==> src/rtl/ultra_pkg.sv <==
// ultra_pkg: state encoding and 50 MHz default timing shared by
// the ultrasonic ranger scheduler and its echo synchronizers.
package ultra_pkg;

  typedef enum logic [2:0] {
    S_IDLE,
    S_GAP,
    S_TRIG,
    S_WAIT_RISE,
    S_MEASURE,
    S_REPORT
  } state_t;

  localparam int TRIG_CYCLES_DEF    = 500;
  localparam int GAP_CYCLES_DEF     = 3_000_000;
  localparam int TIMEOUT_CYCLES_DEF = 1_500_000;
  localparam int CNT_W_DEF          = 22;

  // Truncated to the counter width to form the timeout result code.
  localparam logic [31:0] ALL_ONES = '1;

endpackage

==> src/rtl/echo_sync.sv <==
// echo_sync: 2-flop synchronizer for one raw echo pin with
// registered single-cycle rise and fall pulses.
module echo_sync (
  input  logic clk,
  input  logic rst,
  input  logic i_echo,
  output logic o_rise,
  output logic o_fall
);

  logic r_s1;
  logic r_s2;
  logic r_s3;
  logic r_rise;
  logic r_fall;

  always_ff @(posedge clk or posedge rst) begin
    if (rst) begin
      r_s1   <= 1'b0;
      r_s2   <= 1'b0;
      r_s3   <= 1'b0;
      r_rise <= 1'b0;
      r_fall <= 1'b0;
    end else begin
      r_s1   <= i_echo;
      r_s2   <= r_s1;
      r_s3   <= r_s2;
      r_rise <= r_s2 & ~r_s3;
      r_fall <= ~r_s2 & r_s3;
    end
  end

  assign o_rise = r_rise;
  assign o_fall = r_fall;

endmodule

==> src/rtl/ultrasonic_scheduler.sv <==
// ultrasonic_scheduler: round-robin gap/trigger/echo timing over N rangers.
// ULTRA_SENSOR_MASK_EN adds sensor_mask to skip disabled rangers.
module ultrasonic_scheduler
  import ultra_pkg::*;
#(
  parameter int N_SENSORS      = 4,
  parameter int TRIG_CYCLES    = TRIG_CYCLES_DEF,
  parameter int GAP_CYCLES     = GAP_CYCLES_DEF,
  parameter int TIMEOUT_CYCLES = TIMEOUT_CYCLES_DEF,
  parameter int CNT_W          = CNT_W_DEF
) (
  input  logic                 clk,
  input  logic                 rst,
  input  logic                 start,
  input  logic [N_SENSORS-1:0] echo,
  output logic [N_SENSORS-1:0] trig,
  output logic                 busy,
  output logic                 result_valid,
  input  logic                 result_ready,
  output logic [2:0]           result_id,
  output logic [CNT_W-1:0]     result_cycles,
  output logic                 result_timeout
`ifdef ULTRA_SENSOR_MASK_EN
  ,
  input  logic [N_SENSORS-1:0] sensor_mask
`endif
);

  localparam logic [CNT_W-1:0] L_GAP  = CNT_W'(GAP_CYCLES - 1);
  localparam logic [CNT_W-1:0] L_TRIG = CNT_W'(TRIG_CYCLES - 1);
  localparam logic [CNT_W-1:0] L_TO   = CNT_W'(TIMEOUT_CYCLES - 1);
  localparam logic [CNT_W-1:0] L_ONE  = CNT_W'(1);
  localparam logic [CNT_W-1:0] L_ALL  = CNT_W'(ALL_ONES);

  state_t               r_state;
  state_t               w_state;
  logic [CNT_W-1:0]     r_cnt;
  logic [CNT_W-1:0]     w_cnt;
  logic [2:0]           r_idx;
  logic [2:0]           w_idx;
  logic [2:0]           w_inc;
  logic [2:0]           w_adv;
  logic                 w_load;
  logic                 w_tout;
  logic                 w_any;
  logic [7:0]           w_mask8;
  logic [N_SENSORS-1:0] w_rise;
  logic [N_SENSORS-1:0] w_fall;
  logic [7:0]           w_rise8;
  logic [7:0]           w_fall8;
  logic [N_SENSORS-1:0] w_trig;
  logic [N_SENSORS-1:0] r_trig;
  logic                 r_busy;
  logic                 r_valid;
  logic [2:0]           r_res_id;
  logic [CNT_W-1:0]     r_res_cyc;
  logic                 r_res_to;

  for (genvar g = 0; g < N_SENSORS; g++) begin : g_sync
    echo_sync u_sync (
      .clk    (clk),
      .rst    (rst),
      .i_echo (echo[g]),
      .o_rise (w_rise[g]),
      .o_fall (w_fall[g])
    );
  end

  assign w_rise8 = 8'(w_rise);
  assign w_fall8 = 8'(w_fall);

`ifdef ULTRA_SENSOR_MASK_EN
  assign w_mask8 = 8'(sensor_mask);
`else
  assign w_mask8 = 8'({N_SENSORS{1'b1}});
`endif

  assign w_any = |w_mask8;

  // First enabled sensor at or after s, wrapping at N_SENSORS.
  function automatic logic [2:0] f_pick(
    input logic [2:0] s,
    input logic [7:0] m
  );
    logic [2:0] r;
    logic [2:0] j;
    r = s;
    for (int k = N_SENSORS - 1; k >= 0; k--) begin
      j = 3'((int'(s) + k) % N_SENSORS);
      if (m[j]) r = j;
    end
    return r;
  endfunction

  assign w_inc = (r_idx == 3'(N_SENSORS - 1)) ? 3'd0 : r_idx + 3'd1;
  assign w_adv = f_pick(w_inc, w_mask8);

  always_comb begin
    w_state = r_state;
    w_cnt   = r_cnt;
    w_idx   = r_idx;
    w_load  = 1'b0;
    w_tout  = 1'b0;
    unique case (r_state)
      S_IDLE: begin
        if (start && w_any) begin
          w_state = S_GAP;
          w_cnt   = '0;
          w_idx   = f_pick(r_idx, w_mask8);
        end
      end
      S_GAP: begin
        if (r_cnt >= L_GAP) begin
          w_state = S_TRIG;
          w_cnt   = '0;
        end else begin
          w_cnt = r_cnt + L_ONE;
        end
      end
      S_TRIG: begin
        if (r_cnt >= L_TRIG) begin
          w_state = S_WAIT_RISE;
          w_cnt   = '0;
        end else begin
          w_cnt = r_cnt + L_ONE;
        end
      end
      S_WAIT_RISE: begin
        if (w_rise8[r_idx]) begin
          w_state = S_MEASURE;
          w_cnt   = L_ONE;
        end else if (r_cnt >= L_TO) begin
          w_state = S_REPORT;
          w_load  = 1'b1;
          w_tout  = 1'b1;
        end else begin
          w_cnt = r_cnt + L_ONE;
        end
      end
      S_MEASURE: begin
        // Fall wins over the limit so a width just under it is exact.
        if (w_fall8[r_idx]) begin
          w_state = S_REPORT;
          w_load  = 1'b1;
        end else if (r_cnt >= L_TO) begin
          w_state = S_REPORT;
          w_load  = 1'b1;
          w_tout  = 1'b1;
        end else begin
          w_cnt = r_cnt + L_ONE;
        end
      end
      S_REPORT: begin
        if (r_valid && result_ready) begin
          w_idx   = w_adv;
          w_cnt   = '0;
          w_state = (start && w_any) ? S_GAP : S_IDLE;
        end
      end
      default: w_state = S_IDLE;
    endcase
  end

  always_comb begin
    w_trig = '0;
    for (int i = 0; i < N_SENSORS; i++) begin
      w_trig[i] = (w_state == S_TRIG) && (w_idx == 3'(i));
    end
  end

  always_ff @(posedge clk or posedge rst) begin
    if (rst) begin
      r_state   <= S_IDLE;
      r_cnt     <= '0;
      r_idx     <= '0;
      r_trig    <= '0;
      r_busy    <= 1'b0;
      r_valid   <= 1'b0;
      r_res_id  <= '0;
      r_res_cyc <= '0;
      r_res_to  <= 1'b0;
    end else begin
      r_state <= w_state;
      r_cnt   <= w_cnt;
      r_idx   <= w_idx;
      r_trig  <= w_trig;
      r_busy  <= (w_state != S_IDLE);
      r_valid <= (w_state == S_REPORT);
      if (w_load) begin
        r_res_id  <= r_idx;
        r_res_cyc <= w_tout ? L_ALL : r_cnt;
        r_res_to  <= w_tout;
      end
    end
  end

  assign trig           = r_trig;
  assign busy           = r_busy;
  assign result_valid   = r_valid;
  assign result_id      = r_res_id;
  assign result_cycles  = r_res_cyc;
  assign result_timeout = r_res_to;

endmodule

==> config.mk <==
export PLATFORM = asap7
export DESIGN_NAME = ultrasonic_scheduler
export DESIGN_NICKNAME = d
export VERILOG_FILES = /design/src/rtl/ultra_pkg.sv /design/src/rtl/echo_sync.sv /design/src/rtl/ultrasonic_scheduler.sv
export SDC_FILE = /design/constraint.sdc
export NUM_CORES = 1
export LEC_CHECK = 0
export BUFFER_PORTS_ARGS = -buffer_cell BUFx2_ASAP7_75t_R
export CAP_MARGIN = 30
export CORE_MARGIN = 1
export CORE_UTILIZATION = 50
export CORNER = BC
export DETAILED_ROUTE_END_ITERATION = 12
export PLACE_DENSITY_LB_ADDON = 0.05
export SKIP_LAST_GASP = 1
export SYNTH_ARGS = -nofsm -noshare
export SYNTH_HDL_FRONTEND = slang
export SYNTH_SLANG_ARGS = --single-unit
export TNS_END_PERCENT = 5
==> constraint.sdc <==
# times in ps, capacitances in fF
create_clock -name clk -period 380 [get_ports clk]
set_clock_uncertainty 20 [all_clocks]
set_input_delay 76 -clock clk [delete_from_list [all_inputs] [get_ports clk]]
set_output_delay 76 -clock clk [all_outputs]
set_load 5 [all_outputs]
==> asap7_excerpts/config.mk <==
# Some lines of asap7/config.mk
# A value set with ?= is a default, which the design's own settings replace.
export DONT_USE_CELLS          = *x1p*_ASAP7* *xp*_ASAP7*
export DONT_USE_CELLS          += SDF* ICG*
export IO_PLACER_H             ?= M4
export IO_PLACER_V             ?= M5
export MIN_ROUTING_LAYER       ?= M2
export MIN_CLK_ROUTING_LAYER   ?= M4
export MAX_ROUTING_LAYER       ?= M7
==> asap7_excerpts/tech.lef <==
# Some lines of asap7/lef/asap7_tech_1x_201209.lef
LAYER M2
  TYPE ROUTING ;
  DIRECTION HORIZONTAL ;
  WIDTH 0.018 ;
  PITCH 0.045 0.036 ;
END M2
LAYER M3
  TYPE ROUTING ;
  DIRECTION VERTICAL ;
  PITCH 0.036 ;
  WIDTH 0.018 ;
END M3
LAYER M4
  TYPE ROUTING ;
  DIRECTION HORIZONTAL ;
  PITCH 0.048 ;
  WIDTH 0.024 ;
END M4
LAYER M5
  TYPE ROUTING ;
  DIRECTION VERTICAL ;
  PITCH 0.048 ;
  WIDTH 0.024 ;
END M5
LAYER M6
  TYPE ROUTING ;
  DIRECTION HORIZONTAL ;
  PITCH 0.064 ;
  WIDTH 0.032 ;
END M6
LAYER M7
  TYPE ROUTING ;
  DIRECTION VERTICAL ;
  PITCH 0.064 ;
  WIDTH 0.032 ;
  TYPE ROUTING ;
  DIRECTION VERTICAL ;
END M7
# Some lines of asap7/lef/asap7sc7p5t_28_R_1x_220121a.lef
SITE asap7sc7p5t
  CLASS CORE ;
  SIZE 0.054 BY 0.270 ;
END asap7sc7p5t
==> asap7_excerpts/setRC.tcl <==
# Some lines of asap7/setRC.tcl
# Resistance in kohm and capacitance in fF, per um of wire. Final timing uses extracted values instead.
set_layer_rc -layer M2 -resistance 4.62311E-02 -capacitance 1.84542E-01
set_layer_rc -layer M3 -resistance 3.63251E-02 -capacitance 1.53955E-01
set_layer_rc -layer M4 -resistance 2.03083E-02 -capacitance 1.89434E-01
set_layer_rc -layer M5 -resistance 1.93005E-02 -capacitance 1.71593E-01
set_layer_rc -layer M6 -resistance 1.18619E-02 -capacitance 1.76146E-01
set_layer_rc -layer M7 -resistance 1.25311E-02 -capacitance 1.47030E-01
set_wire_rc -signal -resistance 3.23151E-02 -capacitance 1.73323E-01
set_wire_rc -clock -resistance 5.13971E-02 -capacitance 1.44549E-01
==> asap7_excerpts/cells.lib <==
/* An excerpt, not the whole library; the values are those that the flow read. Cells: for some kinds
   of gate, the type with the most instances after synthesis of the first run. Some cells of the
   worst setup path after synthesis of the first run are included. Some of that path's arcs have
   their delay table, with only the index points near the path's slews and loads. Further tables are
   examples, with their first few index points only. Units and nominal conditions, the same in each
   file, are given once. Other cells, attributes and tables are omitted. */
/* asap7/lib/NLDM/asap7sc7p5t_AO_RVT_FF_nldm_211120.lib.gz */
library (asap7sc7p5t_AO_RVT_FF_nldm_211120) {
  delay_model : table_lookup;
  capacitive_load_unit (1,ff);
  leakage_power_unit : "1pW";
  time_unit : "1ps";
  voltage_unit : "1V";
  input_threshold_pct_fall : 50;
  input_threshold_pct_rise : 50;
  nom_temperature : 0;
  nom_voltage : 0.77;
  output_threshold_pct_fall : 50;
  output_threshold_pct_rise : 50;
  slew_lower_threshold_pct_fall : 10;
  slew_lower_threshold_pct_rise : 10;
  slew_upper_threshold_pct_fall : 90;
  slew_upper_threshold_pct_rise : 90;
  operating_conditions (PVT_0P77V_0C) {
    process : 1;
    temperature : 0;
    voltage : 0.77;
  }
  cell (AO21x1_ASAP7_75t_R) {
    area : 0.08748;
    leakage_power () {
      value : 82.0151;
    }
    pin (Y) {
      direction : output;
      function : "(A1 * A2) + (B)";
    }
    pin (A1) {
      direction : input;
      capacitance : 0.620008;
      rise_capacitance : 0.620008;
      fall_capacitance : 0.611597;
    }
    pin (A2) {
      direction : input;
      capacitance : 0.634173;
      rise_capacitance : 0.634173;
      fall_capacitance : 0.634001;
    }
    pin (B) {
      direction : input;
      capacitance : 0.634463;
      rise_capacitance : 0.626818;
      fall_capacitance : 0.634463;
    }
  }
}
/* asap7/lib/NLDM/asap7sc7p5t_INVBUF_RVT_FF_nldm_220122.lib.gz */
library (asap7sc7p5t_INVBUF_RVT_FF_nldm_211120) {
  lu_table_template (delay_template_7x7_x1) {
    variable_1 : input_net_transition;
    variable_2 : total_output_net_capacitance;
  }
  cell (BUFx6f_ASAP7_75t_R) {
    area : 0.1458;
    pin (Y) {
      direction : output;
      function : "A";
      timing () {
        related_pin : "A";
        timing_sense : positive_unate;
        timing_type : combinational;
        cell_fall (delay_template_7x7_x1) {
          index_1 ("10, 20, 40, 80");
          index_2 ("2.88, 5.76, 11.52");
          values ( \
            "13.3651, 14.9841, 17.745", \
            "16.4406, 18.0847, 20.795", \
            "20.8547, 22.59, 25.426", \
            "27.0463, 28.9333, 31.9833" \
          );
        }
      }
    }
    pin (A) {
      direction : input;
      capacitance : 1.33316;
      rise_capacitance : 1.33316;
      fall_capacitance : 1.32962;
    }
  }
  cell (INVx1_ASAP7_75t_R) {
    area : 0.04374;
    leakage_power () {
      value : 32.6162;
    }
    pin (Y) {
      direction : output;
      function : "!A";
    }
    pin (A) {
      direction : input;
      capacitance : 0.683716;
      rise_capacitance : 0.683678;
      fall_capacitance : 0.683716;
    }
  }
}
/* asap7/lib/NLDM/asap7sc7p5t_OA_RVT_FF_nldm_211120.lib.gz */
library (asap7sc7p5t_OA_RVT_FF_nldm_211120) {
  lu_table_template (delay_template_7x7_x1) {
    variable_1 : input_net_transition;
    variable_2 : total_output_net_capacitance;
  }
  cell (OA31x2_ASAP7_75t_R) {
    area : 0.2187;
    pin (Y) {
      direction : output;
      function : "(A1 * B1) + (A2 * B1) + (A3 * B1)";
      timing () {
        related_pin : "A3";
        timing_sense : positive_unate;
        timing_type : combinational;
        cell_fall (delay_template_7x7_x1) {
          index_1 ("5, 10, 20");
          index_2 ("1.44, 2.88");
          values ( \
            "16.5854, 19.1138", \
            "17.837, 20.3607", \
            "20.5818, 23.0957" \
          );
        }
      }
    }
    pin (A1) {
      direction : input;
      capacitance : 0.976859;
      rise_capacitance : 0.958731;
      fall_capacitance : 0.976859;
    }
    pin (A2) {
      direction : input;
      capacitance : 0.981166;
      rise_capacitance : 0.965254;
      fall_capacitance : 0.981166;
    }
    pin (A3) {
      direction : input;
      capacitance : 1.15869;
      rise_capacitance : 1.15869;
      fall_capacitance : 1.1571;
    }
    pin (B1) {
      direction : input;
      capacitance : 0.556164;
      rise_capacitance : 0.556164;
      fall_capacitance : 0.54864;
    }
  }
}
/* asap7/lib/NLDM/asap7sc7p5t_SIMPLE_RVT_FF_nldm_211120.lib.gz */
library (asap7sc7p5t_SIMPLE_RVT_FF_nldm_250407) {
  lu_table_template (delay_template_7x7) {
    variable_1 : input_net_transition;
    variable_2 : total_output_net_capacitance;
  }
  power_lut_template (power_template_7x7) {
    variable_1 : input_transition_time;
    variable_2 : total_output_net_capacitance;
  }
  cell (AND2x4_ASAP7_75t_R) {
    area : 0.1458;
    pin (Y) {
      direction : output;
      function : "(A * B)";
      timing () {
        related_pin : "B";
        timing_sense : positive_unate;
        timing_type : combinational;
        cell_fall (delay_template_7x7) {
          index_1 ("10, 20, 40");
          index_2 ("2.88, 5.76");
          values ( \
            "15.0591, 17.2763", \
            "18.1853, 20.4022", \
            "22.8465, 25.1844" \
          );
        }
      }
    }
    pin (A) {
      direction : input;
      capacitance : 1.12829;
      rise_capacitance : 1.12829;
      fall_capacitance : 1.10568;
    }
    pin (B) {
      direction : input;
      capacitance : 1.0873;
      rise_capacitance : 1.08537;
      fall_capacitance : 1.0873;
    }
  }
  cell (NAND2x1_ASAP7_75t_R) {
    area : 0.08748;
    cell_leakage_power : 73.0228;
    leakage_power () {
      value : 73.0228;
    }
    pin (Y) {
      direction : output;
      function : "(!A) + (!B)";
    }
    pin (A) {
      direction : input;
      capacitance : 1.07898;
      rise_capacitance : 1.07898;
      fall_capacitance : 1.04531;
    }
    pin (B) {
      direction : input;
      capacitance : 1.08055;
      rise_capacitance : 1.07894;
      fall_capacitance : 1.08055;
    }
  }
  cell (OR3x1_ASAP7_75t_R) {
    area : 0.08748;
    cell_leakage_power : 72.8067;
    leakage_power () {
      value : 72.8067;
    }
    pin (Y) {
      direction : output;
      function : "(A) + (B) + (C)";
      internal_power () {
        related_pin : "C";
        rise_power (power_template_7x7) {
          index_1 ("5, 10");
          index_2 ("0.72, 1.44");
          values ( \
            "0.327337, 0.338049", \
            "0.319188, 0.327706" \
          );
        }
      }
    }
    pin (A) {
      direction : input;
      capacitance : 0.653695;
      rise_capacitance : 0.653695;
      fall_capacitance : 0.652467;
    }
    pin (B) {
      direction : input;
      capacitance : 0.613187;
      rise_capacitance : 0.60146;
      fall_capacitance : 0.613187;
    }
    pin (C) {
      direction : input;
      capacitance : 0.646268;
      rise_capacitance : 0.633163;
      fall_capacitance : 0.646268;
    }
  }
  cell (OR4x2_ASAP7_75t_R) {
    area : 0.11664;
    pin (Y) {
      direction : output;
      function : "(A) + (B) + (C) + (D)";
      timing () {
        related_pin : "B";
        timing_sense : positive_unate;
        timing_type : combinational;
        cell_fall (delay_template_7x7) {
          index_1 ("5, 10, 20");
          index_2 ("2.88, 5.76, 11.52");
          values ( \
            "33.1507, 38.3997, 46.9631", \
            "34.1029, 39.3493, 47.9398", \
            "36.2135, 41.4584, 50.0531" \
          );
        }
      }
      timing () {
        related_pin : "D";
        timing_sense : positive_unate;
        timing_type : combinational;
        cell_fall (delay_template_7x7) {
          index_1 ("20, 40");
          index_2 ("1.44, 2.88, 5.76, 11.52");
          values ( \
            "33.878, 37.1541, 42.398, 50.9912", \
            "36.5125, 39.7872, 45.0362, 53.6431" \
          );
        }
      }
    }
    pin (A) {
      direction : input;
      capacitance : 0.656953;
      rise_capacitance : 0.656953;
      fall_capacitance : 0.655805;
    }
    pin (B) {
      direction : input;
      capacitance : 0.61397;
      rise_capacitance : 0.602273;
      fall_capacitance : 0.61397;
    }
    pin (C) {
      direction : input;
      capacitance : 0.611683;
      rise_capacitance : 0.599487;
      fall_capacitance : 0.611683;
    }
    pin (D) {
      direction : input;
      capacitance : 0.629715;
      rise_capacitance : 0.616013;
      fall_capacitance : 0.629715;
    }
  }
}
/* asap7/lib/NLDM/asap7sc7p5t_SEQ_RVT_FF_nldm_220123.lib */
library (asap7sc7p5t_SEQ_RVT_FF_nldm_220123) {
  lu_table_template (delay_template_7x7) {
    variable_1 : input_net_transition;
    variable_2 : total_output_net_capacitance;
  }
  power_lut_template (passive_power_template_7x1) {
    variable_1 : input_transition_time;
  }
  cell (DFFASRHQNx1_ASAP7_75t_R) {
    area : 0.37908;
    leakage_power () {
      value : 190.671;
    }
    pin (QN) {
      direction : output;
      function : "IQN";
      timing () {
        related_pin : "CLK";
        timing_sense : non_unate;
        timing_type : rising_edge;
        cell_fall (delay_template_7x7) {
          index_1 ("5, 10");
          index_2 ("1.44, 2.88, 5.76");
          values ( \
            "40.4407, 46.7566, 56.3899", \
            "41.9779, 48.2945, 57.9249" \
          );
        }
      }
    }
    pin (CLK) {
      direction : input;
      capacitance : 0.503152;
      rise_capacitance : 0.503152;
      fall_capacitance : 0.502958;
      internal_power () {
        when : "(!D * !RESETN * !SETN * !QN)";
        rise_power (passive_power_template_7x1) {
          index_1 ("5, 10, 20");
          values ( \
            "0.3345, 0.32966, 0.324972" \
          );
        }
      }
    }
    pin (D) {
      direction : input;
      capacitance : 0.623429;
      rise_capacitance : 0.623429;
      fall_capacitance : 0.620511;
    }
    pin (RESETN) {
      direction : input;
      capacitance : 0.802909;
      rise_capacitance : 0.802909;
      fall_capacitance : 0.800303;
    }
    pin (SETN) {
      direction : input;
      capacitance : 1.16446;
      rise_capacitance : 1.16211;
      fall_capacitance : 1.16446;
    }
    ff (IQN,IQNN) {
      clear : "!SETN";
      clocked_on : "CLK";
      next_state : "!D";
      preset : "!RESETN";
    }
  }
}
# == Word level (Yosys, flattened, before mapping) ==
# Memories as Yosys holds them, arrays and structs flattened.
# Cells that the tools add are included.
# word_totals
regBits,80
latch_bits,0
mem_bits_rw,0
romBits,48
output_inout_bits,32
word_cells,157
memories,6
# mem_list
name,words,width,read_ports,rd_clocked_by_memory_dff,wr,line_no,text
(name not given),8,1,1,0,0,ultrasonic_scheduler.sv:90,if (m[j]) r = j;
(name not given),8,1,1,0,0,ultrasonic_scheduler.sv:90,
(name not given),8,1,1,0,0,ultrasonic_scheduler.sv:90,
(name not given),8,1,1,0,0,ultrasonic_scheduler.sv:90,
(name not given),8,1,1,0,0,ultrasonic_scheduler.sv:90,
(name not given),8,1,1,0,0,ultrasonic_scheduler.sv:90,
# classes
addsub,8
mul,0
div_mod_pow,0
magnitude_cmp,12
n_eq_ne,14
n_shift,0
muxes,50
bitwise,22
n_reduce_logical,16
# ops
op,n
$mux 22,8
$pmux 22 s6,1
$mux 3,18
$lt 3x4->1 const B,7
$add 22x1->22 const B,1
$ge 22x21->1 const B,1
$ge 22x22->1 const B,1
$ge 22x9->1 const B,1
$eq 3x2->1 const B,6
$pmux 3 s6,1
$mux 1,15
$reduce_or 2->1,6
$eq 3x3->1 const B,3
$add 2x2->2 const B,4
$and 1x1->1,8
$lt 2x4->1 const B,2
$not 1->1,8
$and 1x1->1 const A,6
$bmux 1 s3,2
$eq 3x1->1 const B,2
$logic_not 3->1,2
$ne 2x2->1 const B,3
$pmux 3 s2,1
$reduce_bool 6->1,1
other kinds (7),14

# == Logic depth before layout (Yosys ltp) ==
# Gate-level depths: netlist of the first run.
# depth
word_depth,15
depth_mapped,10
ltp_nobuf,7

# == Cells and area by module ==
# A second synthesis of the first run with hierarchy kept.
# hier_totals
hier_cells,512
area_unflattened_um2,71.398
# modules_own_cells
mod,instances,cells_each,area_per_inst_um2
ultrasonic_scheduler,1,460,61.659
echo_sync,4,13,2.435

# == Worst setup path before layout of the first run ==
# Ideal clock, no wire load.
# synth_timing
kind,reg2reg
startpoint,register r_cnt[3]
endpoint,register r_cnt[10]
setup_ps,5.2
arrival_time_ps,261.4
required_time_ps,354.8
slack_ps,93.4
stages_incl_launch_ff,9
synth_period_minus_slack_ps,286.6
path_cell_list,DFFASRHQNx1 > OR4x2 > OR5x1 > OA31x2 > AND2x4 > OR4x2 > BUFx6f > OA211x2 > OA21x2
# synth_between
elab_chain_len,4
# synth_lines
item,line_no,text
"start, declared",ultrasonic_scheduler.sv:37,logic [CNT_W-1:0] r_cnt;
"start signal, assigned",ultrasonic_scheduler.sv:184,r_cnt <= w_cnt;
$add 22x1->22 or $ge 22x21->1 (tied branches),--,
$mux 22,"ultrasonic_scheduler.sv:132, ultrasonic_scheduler.sv:145",
$mux 22 (on tied branches),"ultrasonic_scheduler.sv:142, ultrasonic_scheduler.sv:129",
$pmux 22 s6 (*),ultrasonic_scheduler.sv:104,unique case (r_state)
# Mark *: on every way between the ends. The rest lies on a longest branch, timed or not. The select of a mux whose other input is x is not followed.
# A chain may end at the register's enable or synchronous reset.

# == Worst setup path in the final report of the first run ==
# layout_timing
startpoint,register r_cnt[0]
endpoint,register r_cnt[8]
# Same word-level chain as after synthesis.

# == The excerpt's cells in the synthesized netlist of the first run ==
# synth_cells_by_type
cell,n,area_um2
DFFASRHQNx1,80,30.326
INVx1,79,3.455
OR3x1,40,3.499
AO21x1,39,3.412
NAND2x1,36,3.149
OA31x2,3,0.656
BUFx6f,2,0.292
OR4x2,2,0.233
AND2x4,1,0.146
other types (28),179,18.138
all cells,461,63.306

# == Cell delays on the worst setup path before layout of the first run ==
# Ideal clock, no wire load.
# synth_path_start
kind,reg2reg
launch_clk_at_ps,0.0
# synth_path_arcs
cell,arc,edge_in_out,in_slew_ps,output_load_fF,arc_delay_ps,t_out_ps
DFFASRHQNx1,CLK -> QN,rise -> fall,0.0,4.96,52.2,52.2
OR4x2,D -> Y,fall -> fall,36.7,4.07,41.5,93.7
OR5x1,C -> Y,fall -> fall,19.2,1.80,36.8,130.5
OA31x2,A3 -> Y,fall -> fall,17.1,2.03,20.8,151.3
AND2x4,B -> Y,fall -> fall,11.2,5.08,17.1,168.5
OR4x2,B -> Y,fall -> fall,9.9,4.69,37.4,205.8
BUFx6f,A -> Y,fall -> fall,20.6,5.22,17.9,223.7
OA211x2,B -> Y,fall -> fall,8.2,0.63,25.0,248.7
OA21x2,B -> Y,fall -> fall,9.2,0.62,12.7,261.4
# synth_capture
arrival_time_ps,261.4
required_time_ps,354.8
slack_ps,93.4

==> flow_summary.ini, run 1 <==
[floorplanning]
coreArea_sq_um = 123.7
die_h_microns = 13.25
rows = 41
die-area_sq_um = 175.6
die_x_microns = 13.25
start_util_pct = 51.16
ioPinCount = 40

[run]
cap_viol_max_count = 0

[yosys]
synth-seq-cells = 80
yosys.area.top_type = DFFASRHQNx1
synth.area.top_cells = DFFASRHQNx1, OR3x1, INVx1
syn_area_sq_um = 63.31
synth.distinct_cells = 37
yosysSeqAreaShare_pct = 47.90
yosys_warnings = 1
synthCells = 461
syn_area_per_cell_sq_um = 0.1373
yosysTopAreaCellShare_pct = 47.90

[routing]
drc = 0
wl_microns = 1190
postRouteAntennaNets = 0
wl_per_cell_microns = 1.822
viasPerCell = 6.867
drt_iter0_markers = 132
first_pass_iters = 4
num_vias = 4484

[setup_path]
crit_required_ps = 404
critPathBufInv = 0
cp-start-kind = flip-flop
crit_path_end_kind = flip-flop
worstPathCellList = OR4x2 -> OR5x1 -> OA31x2 -> AND2x4 -> OR4x2 -> OA211x2 -> AO21x1
critPathKind = reg -> reg
arrival_ps = 345
path_max_fanout = 17
cpMaxStageDelayCell = DFFASRHQNx1
slowest_delay_ps = 66
crit_path_start = r_cnt[0]
critical_path.top_delay_family = simple AND/OR/NAND/NOR gates
cp_common_cell = OR4x2
timing.rr.start = r_cnt[0]

[cells_and_area]
area_delta_synth_final_pct = 14.30
n_antenna_cell = 0
layout.nets = 574
fillers = 684
layout-drive-gt1-share_pct = 23.64
final_cell_mix = DFFASRHQNx1, TIEHIx1, INVx1
final_area_sq_um = 72.36

[timing]
clock.fmax_mhz = 3117
period_share_pct = 84.42
worstMarginPinSlew_ps = 119.5
finalHoldViolations = 0
grt_setup_unrepaired = no
period_needed_ps = 320.8
drv_slew = 0
final-setup-viol-count = 0
relSlewSlack_pct = 62.65
setup-tns-final_ps = 0
hold_ws_ps = 4.240

[clock_tree]
postCtsSetupBuffers = 0
path_clk_slew_ps = 19
numCtsBuffers = 9
h-tree-depth = 3
insertion_delay_ps = 49
cts.sinks = 80
holdBufCountCts = 0
cts_tree = done
clock_path_buffers = 2
cts-resized-gates = 0
root_buffer = BUFx4

[hold_path]
hp-class = in -> reg
worstHoldStart = echo[1]

[run_status]
status = finished, final reports clean

[pwr]
vdd_drop_max_v = 0.005238
finalPower_mw = 0.5495
clockPowerShare_pct = 41.8
powerDensity_nw_per_um2 = 7594
power_frac_comb_pct = 14.9
power_switching_mw = 0.1849
p_leak_nw = 39.55
swShare_pct = 33.65
internal_power_mw = 0.3646
p_seq_share_pct = 43.3

[global_routing]
grt-ovfl-total = 0
track_usage_pct = 8.496
grt_max_degree = 81
grt_pass1_vias = 4012
grt_pass1_wl_microns = 1943

[place]
portBuffers = 39
dpl-instance-area_sq_um = 70.20
gp_congestion = 0.5943
hpwl_microns = 845.6
==> per-layer routing <==
| layer | GRT usage [%] | wire length, microns |
|---|---|---|
| M2 | 21.45 | 500 |
| M3 | 15.86 | 556 |
| M4 | 1.889 | 103 |
| M5 | 2.890 | 31 |
| M6 | 0 | 0 |
| M7 | 0 | 0 |
==> cells in the mapped netlist (all sizes together) <==
library cell  count
AO211             1
TIEHI             1
OR2              11
AOI221            1
AOI21             3
AND4              9
AO22              1
AND3             14
OR5               7
OA211            16
AND5              4
AOI22             1
AND2             21
OR3              41
OA31              3
AO221             5
DFFASRHQN        80
AOI211            2
OR4               7
NAND2            36
OA21             14
AO32              6
NOR2             21
XNOR2             3
BUF              29
NAND3             1
OA222             1
OAI21             4
AO21             39
INV              79
==> worst reg2reg max path, delay by kind of cell, from the launching register on <==
kind / cells / stage delay, ps
AOI/OAI and AO/OA: 3 / 78
and+or+nand+nor: 4 / 153
DFF: 1 / 66
==> final timing paths <==
kind                                          to  slack, ps  depth (start not counted)
max in group asynchronous       result_cycles[0]        275                          3
hold / removal             g_sync[1].u_sync.r_s1          4                          1
setup reg to reg                        r_cnt[8]         59                          7
hold reg to reg            g_sync[1].u_sync.r_s2         10                          1
setup / recovery                        r_cnt[8]         59                          7
min in group asynchronous               r_cnt[9]         25                          3
==> metrics by stage <==
stage	util (%)	setup WS, ps	std cells
final	58.48	59.21	653
after global routing	58.48	52.93	653
after CTS	58.48	62.70	653
after detailed placement	56.73	66.27	637
after global placement	56.73	68.23	637
after floorplan	-	93.41	540
==> logic make-up after synthesis <==
kind of cell / share of synthesized area (%)
DFF: 47.90
and+or+nand+nor: 25.03
buffers and inverters: 9.097
other: 0.06909
AOI/OAI and AO/OA: 17.13
xor gates and xnor gates: 0.7600
==> area by class of cell <==
class / count / area (sq um) / share of cell area (%)
multi-input cells: 272 / 27.18 / 37.56
flip-flops and latches: 80 / 30.33 / 41.91
clock inverters: 4 / 0.5978 / 0.8261
well taps: 82 / 2.391 / 3.304
clock buffers: 12 / 1.560 / 2.156
tie cells: 80 / 3.499 / 4.836
repair buffers: 44 / 3.339 / 4.614
inverters: 79 / 3.470 / 4.795
==> power by group through the flow <==
stage | Combinational [mW] | Clock, mW | Sequential (mW)
floorplan | 0.0819 | 0 | 0.236
global placement | 0.0809 | 0 | 0.243
detailed placement | 0.0812 | 0 | 0.244
CTS | 0.0816 | 0.233 | 0.237
global route | 0.0864 | 0.242 | 0.239
finish | 0.0819 | 0.230 | 0.238
==> state kept, by name, indices dropped and copies added, names as in the netlist <==
signal,cells
r_idx,3
g_sync.u_sync.o_fall,4
r_state,3
g_sync.u_sync.o_rise,4
trig,4
result_id,3
g_sync.u_sync.r_s1,4
busy,1
result_timeout,1
g_sync.u_sync.r_s2,4
r_cnt,22
g_sync.u_sync.r_s3,4
result_cycles,22
result_valid,1
No activity file was read; power rests on OpenSTA's default activity.
==> inputs of run 2 (changes only) <==
--- a/config.mk
+++ b/config.mk
@@ -5,6 +5,7 @@
 export SDC_FILE = /design/constraint.sdc
 export NUM_CORES = 1
 export LEC_CHECK = 0
+export ABC_AREA = 1
 export BUFFER_PORTS_ARGS = -buffer_cell BUFx2_ASAP7_75t_R
 export CAP_MARGIN = 30
 export CORE_MARGIN = 1
==> constraint.sdc (replaced) <==
# times in ps, capacitances in fF
create_clock -name clk -period 310 [get_ports clk]
set_clock_uncertainty 20 [all_clocks]
set_input_delay 62 -clock clk [delete_from_list [all_inputs] [get_ports clk]]
set_output_delay 62 -clock clk [all_outputs]
set_load 5 [all_outputs]
==> run 2 against run 1 <==
Net effect:
- register-to-register slack got worse by 35 ps
- highest routed layer unchanged
- area after synthesis rose by 15%
- largest power group is now combinational logic
- flip-flop and latch count did not move
==> flow_summary.ini, run 2 <==
[routing]
dr_wl_m3_microns = 732
viasPerCell = 6.150
drt_iter0_markers = 72
postRouteAntennaNets = 0
num_vias = 4643
drc = 0
m4_length_microns = 63
wl_microns = 1311
wirelength_m2_microns = 475
first_pass_iters = 3
wl_per_cell_microns = 1.736

[clock_tree]
path_clk_slew_ps = 18
insertion_delay_ps = 48
clock_path_buffers = 2
root_buffer = BUFx4
cts_tree = done
numCtsBuffers = 9
cts.sinks = 80
cts-resized-gates = 0
h-tree-depth = 3

[place]
gp_congestion = 0.5631
dpl-instance-area_sq_um = 80.82
hpwl_microns = 1036
portBuffers = 39

[yosys]
synth_ff_type = DFFASRHQNx1
syn_area_per_cell_sq_um = 0.1371
syn_area_sq_um = 72.68
synth.area.top_cells = DFFASRHQNx1, NOR2x1, OAI21x1
synth_async_sr_flop_share_pct = 100.0
yosys.area.top_type = DFFASRHQNx1
yosysSeqAreaShare_pct = 41.73
yosys_warnings = 1
yosysMostFrequentCell = INVx1
synthCells = 530
yosys-top-cells-count = INVx1, DFFASRHQNx1, NOR2x1
yosysTopAreaCellShare_pct = 41.73
synth.distinct_cells = 34
synth-seq-cells = 80

[setup_path]
crit_path_start = r_idx[0]
crit_path_end_kind = flip-flop
r2r_slack_ps = 24
slowest_delay_ps = 68
path_max_fanout = 10
worstPathCellList = INVx3 -> NAND2x1 -> NAND2x1 -> AOI21x1 -> OAI21x1 -> NOR2x1 -> NAND2x2 -> OAI21x1 -> NOR2x1
critPathKind = reg -> reg
crit_required_ps = 325
critPathBufInv = 1
cpMaxStageDelayCell = DFFASRHQNx1
critical_path.top_delay_family = simple AND/OR/NAND/NOR gates
cp-start-kind = flip-flop
arrival_ps = 301
timing.rr.start = r_idx[0]

[timing]
finalHoldViolations = 0
period_needed_ps = 286.2
grt_setup_unrepaired = no
worstMarginPinSlew_ps = 125.2
clock.fmax_mhz = 3495
drv_slew = 0
period_share_pct = 92.31
final-setup-viol-count = 0
setup-tns-final_ps = 0
relSlewSlack_pct = 60.86

[global_routing]
track_usage_pct = 8.682
grt_max_degree = 81
grt_pass1_vias = 4434
grt_pass1_wl_microns = 2144
grt-ovfl-total = 0

[floorplanning]
start_util_pct = 51.03
die-area_sq_um = 197.6
rows = 44
die_x_microns = 14.06
die_h_microns = 14.06
coreArea_sq_um = 142.4
ioPinCount = 40

[run_status]
status = finished, final reports clean

[cells_and_area]
final_area_sq_um = 83.15
area_delta_synth_final_pct = 14.40
multi_input_area_sq_um = 35.06
n_antenna_cell = 0
layout.nets = 671
final_cell_mix = INVx1, DFFASRHQNx1, TIEHIx1
final_common_cell = INVx1
fillers = 790
layout-drive-gt1-share_pct = 20.39
regArea_sq_um = 30.33

[pwr]
p_leak_nw = 41.26
powerDensity_nw_per_um2 = 16190
vdd_drop_max_v = 0.005049

[hold_path]
hp-class = in -> reg
worstHoldStart = echo[2]

[run]
cap_viol_max_count = 0
[run 2: cell count changes after synthesis, moves of 13 or more]
cell,previous run,this run
OA21x2,14,1
NOR2x1,21,73
OA211x2,16,0
OAI21x1,4,51
BUFx2,24,2
AO21x1,39,11
NAND2x1,36,58
OR3x1,40,2
AOI21x1,3,48
[run 2: path summary, 6_finish.rpt]
path | end | depth (start not counted)
setup / recovery | r_cnt[9] | 9
hold / removal | g_sync[2].u_sync.r_s1 | 2
setup reg to reg | r_cnt[9] | 9
hold reg to reg | g_sync[0].u_sync.r_s2 | 1
max in group asynchronous | r_cnt[16] | 3
min in group asynchronous | result_cycles[1] | 3
[run 2: repair_timing]
item	in CTS	in global routing
endpoints found under the hold margin	4	3
hold buffers	4	3
setup buffers	0	0
setup endpoints to repair	0	0
[run 2: layout make-up]
cell class / count / area share, %
inverters: 105 / 5.874
tie cells: 80 / 4.208
flip-flops and latches: 80 / 36.47
clock buffers: 12 / 1.876
clock inverters: 3 / 0.3156
repair buffers: 62 / 5.997
well taps: 88 / 3.086
multi-input cells: 325 / 42.17
[run 2: cells by family (layout without fill, tap and decap cells)]
family                    after synthesis  count (layout)  share of synthesized area, %
DFF                                    80              80                         41.73
xor gates and xnor gates                6               6                         1.324
and+or+nand+nor                       200             200                         27.90
other                                   1              80                       0.06018
AOI/OAI and AO/OA                     119             119                         19.00
buffers and inverters                 124             182                         9.990
[run 2: metrics by stage]
step	setup WS (ps)	std cells	util [%]	total power, mW	hold WS, ps
after floorplan	51.76	609	-	0.9630	10.83
after global placement	29.18	733	56.75	1.077	11.84
after detailed placement	28.64	733	56.75	1.082	12.15
after CTS	25.67	752	58.23	1.354	0.6218
after global routing	13.80	755	58.38	1.396	0.3670
final	23.85	755	58.38	1.347	3.684
[run 2: worst reg2reg max path: stages, from the launching register on]
cell         delay [ps]
DFFASRHQNx1          68
INVx3                17
NAND2x1               9
NAND2x1              14
AOI21x1              13
OAI21x1              33
NOR2x1               34
NAND2x2              38
OAI21x1              18
NOR2x1                9
[run 2: metal layers]
metal	up-vias	GRT usage (%)	part of all wire, %
M6	0	0	0
M3	145	19.56	56
M1	1822	-	-
M4	41	1.740	4.8
M7	-	0	0
M5	0	2.767	3.0
M2	2635	17.98	36
[run 2: power breakdown]
group          internal [mW]  switching (mW)  total (mW)
Combinational          0.221           0.445       0.667
Clock                  0.133           0.140       0.274
Sequential             0.350          0.0567       0.406
==> inputs of run 3 (changes only) <==
--- a/config.mk
+++ b/config.mk
@@ -5,14 +5,15 @@
 export SDC_FILE = /design/constraint.sdc
 export NUM_CORES = 1
 export LEC_CHECK = 0
-export ABC_AREA = 1
 export BUFFER_PORTS_ARGS = -buffer_cell BUFx2_ASAP7_75t_R
 export CAP_MARGIN = 30
+export CORE_ASPECT_RATIO = 0.6
 export CORE_MARGIN = 1
 export CORE_UTILIZATION = 50
 export CORNER = BC
 export DETAILED_ROUTE_END_ITERATION = 12
 export PLACE_DENSITY_LB_ADDON = 0.05
+export REMOVE_ABC_BUFFERS = 1
 export SKIP_LAST_GASP = 1
 export SYNTH_ARGS = -nofsm -noshare
 export SYNTH_HDL_FRONTEND = slang
==> run 3 against run 2 <==
Net effect:
- critical path depth is 2 lower
- cell count fell by 12%
- combinational power down 80%
- die area down 10%
- worst hold slack lost 1.0 ps
- first-iteration DRC count increased by 140%
- utilization increased by 2.8 points
- non-clock buffer count is 13 higher
==> flow_summary.ini, run 3 (synthesis results as in run 1) <==
[setup_path]
critical_path.top_delay_family = simple AND/OR/NAND/NOR gates
path_max_fanout = 17
critPathKind = reg -> reg
critPathBufInv = 0
crit_path_end_kind = flip-flop
worstPathCellList = OR4x2 -> OR5x1 -> OA31x2 -> AND2x4 -> OR4x2 -> OA211x2 -> AO21x1
cp-start-kind = flip-flop
cp_common_cell = OR4x2
slowest_delay_ps = 47
crit_required_ps = 334
cpMaxStageDelayCell = OR4x2
arrival_ps = 321
r2r_slack_ps = 13

[timing]
period_needed_ps = 296.7
period_share_pct = 95.70
setup-tns-final_ps = 0
finalHoldViolations = 0
final-setup-viol-count = 0
grt_setup_unrepaired = no
layout_setup_ws_ps = 13.34
drv_slew = 0
clock.fmax_mhz = 3371
worstMarginPinSlew_ps = 146.6
relSlewSlack_pct = 54.20

[cells_and_area]
area_delta_synth_final_pct = 17.09
layout.nets = 605
layout-drive-gt1-share_pct = 27.57
fillers = 708
n_antenna_cell = 0
postLayoutCoreUtil_pct = 61.19
final_cell_mix = DFFASRHQNx1, TIEHIx1, INVx1

[pwr]
p_leak_nw = 42.89
finalPower_mw = 0.6691
vdd_drop_max_v = 0.003647
powerDensity_nw_per_um2 = 9027

[place]
place_ws_ps = 21.31
gp_congestion = 0.5881
hpwl_microns = 945.2
portBuffers = 39

[global_routing]
grt_pass1_vias = 4061
grt_pass1_wl_microns = 2056
grt-ovfl-total = 0
grt_max_degree = 81
track_usage_pct = 9.244

[clock_tree]
insertion_delay_ps = 48
root_buffer = BUFx4
cts_tree = done
postCtsSetupBuffers = 0
holdBufCountCts = 4
numCtsBuffers = 9
cts.sinks = 80
path_clk_slew_ps = 19
cts-resized-gates = 0
h-tree-depth = 3
clock_path_buffers = 2

[routing]
viasPerCell = 7.002
postRouteAntennaNets = 0
wl_microns = 1292
first_pass_iters = 3
num_vias = 4649
wl_per_cell_microns = 1.946
drt_iter0_markers = 176
drc = 0

[floorplanning]
ioPinCount = 40
die_h_microns = 10.72
die_x_microns = 16.53
start_util_pct = 52.26
rows = 31
coreArea_sq_um = 121.1
die-area_sq_um = 177.1

[run_status]
status = finished, final reports clean

[run]
cap_viol_max_count = 0

[hold_path]
hp-class = in -> reg
run 3: cell types whose count changed in the layout (fill, tap and decap cells not counted), moves of 16 or more:
cell	delta
OR3x1	+38
NOR2x1	-52
OAI21x1	-47
AOI21x1	-45
AO21x1	+29
NAND2x1	-22
OA211x2	+16
run 3: routing by layer:
metal / global-route usage (%) / vias to the layer above / wire [microns]
M2: 26.17 / 2552 / 576
M5: 1.566 / 0 / 19
M6: 0 / 0 / 0
M7: 0 / - / 0
M4: 2.809 / 28 / 159
M3: 15.22 / 331 / 536
M1: - / 1738 / -
run 3: path summary, 6_finish.rpt:
check	startpoint	end	cells past startpoint
setup reg to reg	r_cnt[2]	r_cnt[8]	7
hold reg to reg	g_sync[0].u_sync.r_s1	g_sync[0].u_sync.r_s2	1
hold / removal	echo[0]	g_sync[0].u_sync.r_s1	2
min in group asynchronous	rst	result_id[1]	3
setup / recovery	r_cnt[2]	r_cnt[8]	7
max in group asynchronous	rst	r_cnt[5]	3
run 3: metrics by stage:
stage	std cells	area (sq um)	hold slack [ps]
4_1_cts	661	73.91	1.107
5_1_grt	664	74.12	0.4166
3_3_place_gp	641	71.84	10.86
3_5_place_dp	641	71.84	11.51
2_1_floorplan	511	64.46	10.83
6_report	664	74.12	2.654
run 3: worst reg2reg max path: stages (launching register included):
cell	delay, ps
DFFASRHQNx1	45
OR4x2	41
OR5x1	40
OA31x2	22
AND2x4	18
OR4x2	48
OA211x2	45
AO21x1	16
run 3: report_power, final:
part | internal, mW | total [mW] | switching, mW
clock network | 0.116 | 0.261 | 0.144
registers | 0.264 | 0.273 | 0.00944
logic | 0.0594 | 0.135 | 0.0760
run 3: layout make-up:
class | count | area [sq um] | area share (%)
Inverter | 79 | 3.470 | 4.681
Clock inverter | 5 | 0.4520 | 0.6098
Clock buffer | 11 | 1.327 | 1.790
Timing Repair Buffer | 75 | 6.065 | 8.183
Tap cell | 62 | 1.808 | 2.439
Multi-Input combinational cell | 272 | 27.18 | 36.66
Tie cell | 80 | 3.499 | 4.721
Sequential cell | 80 | 30.33 | 40.91
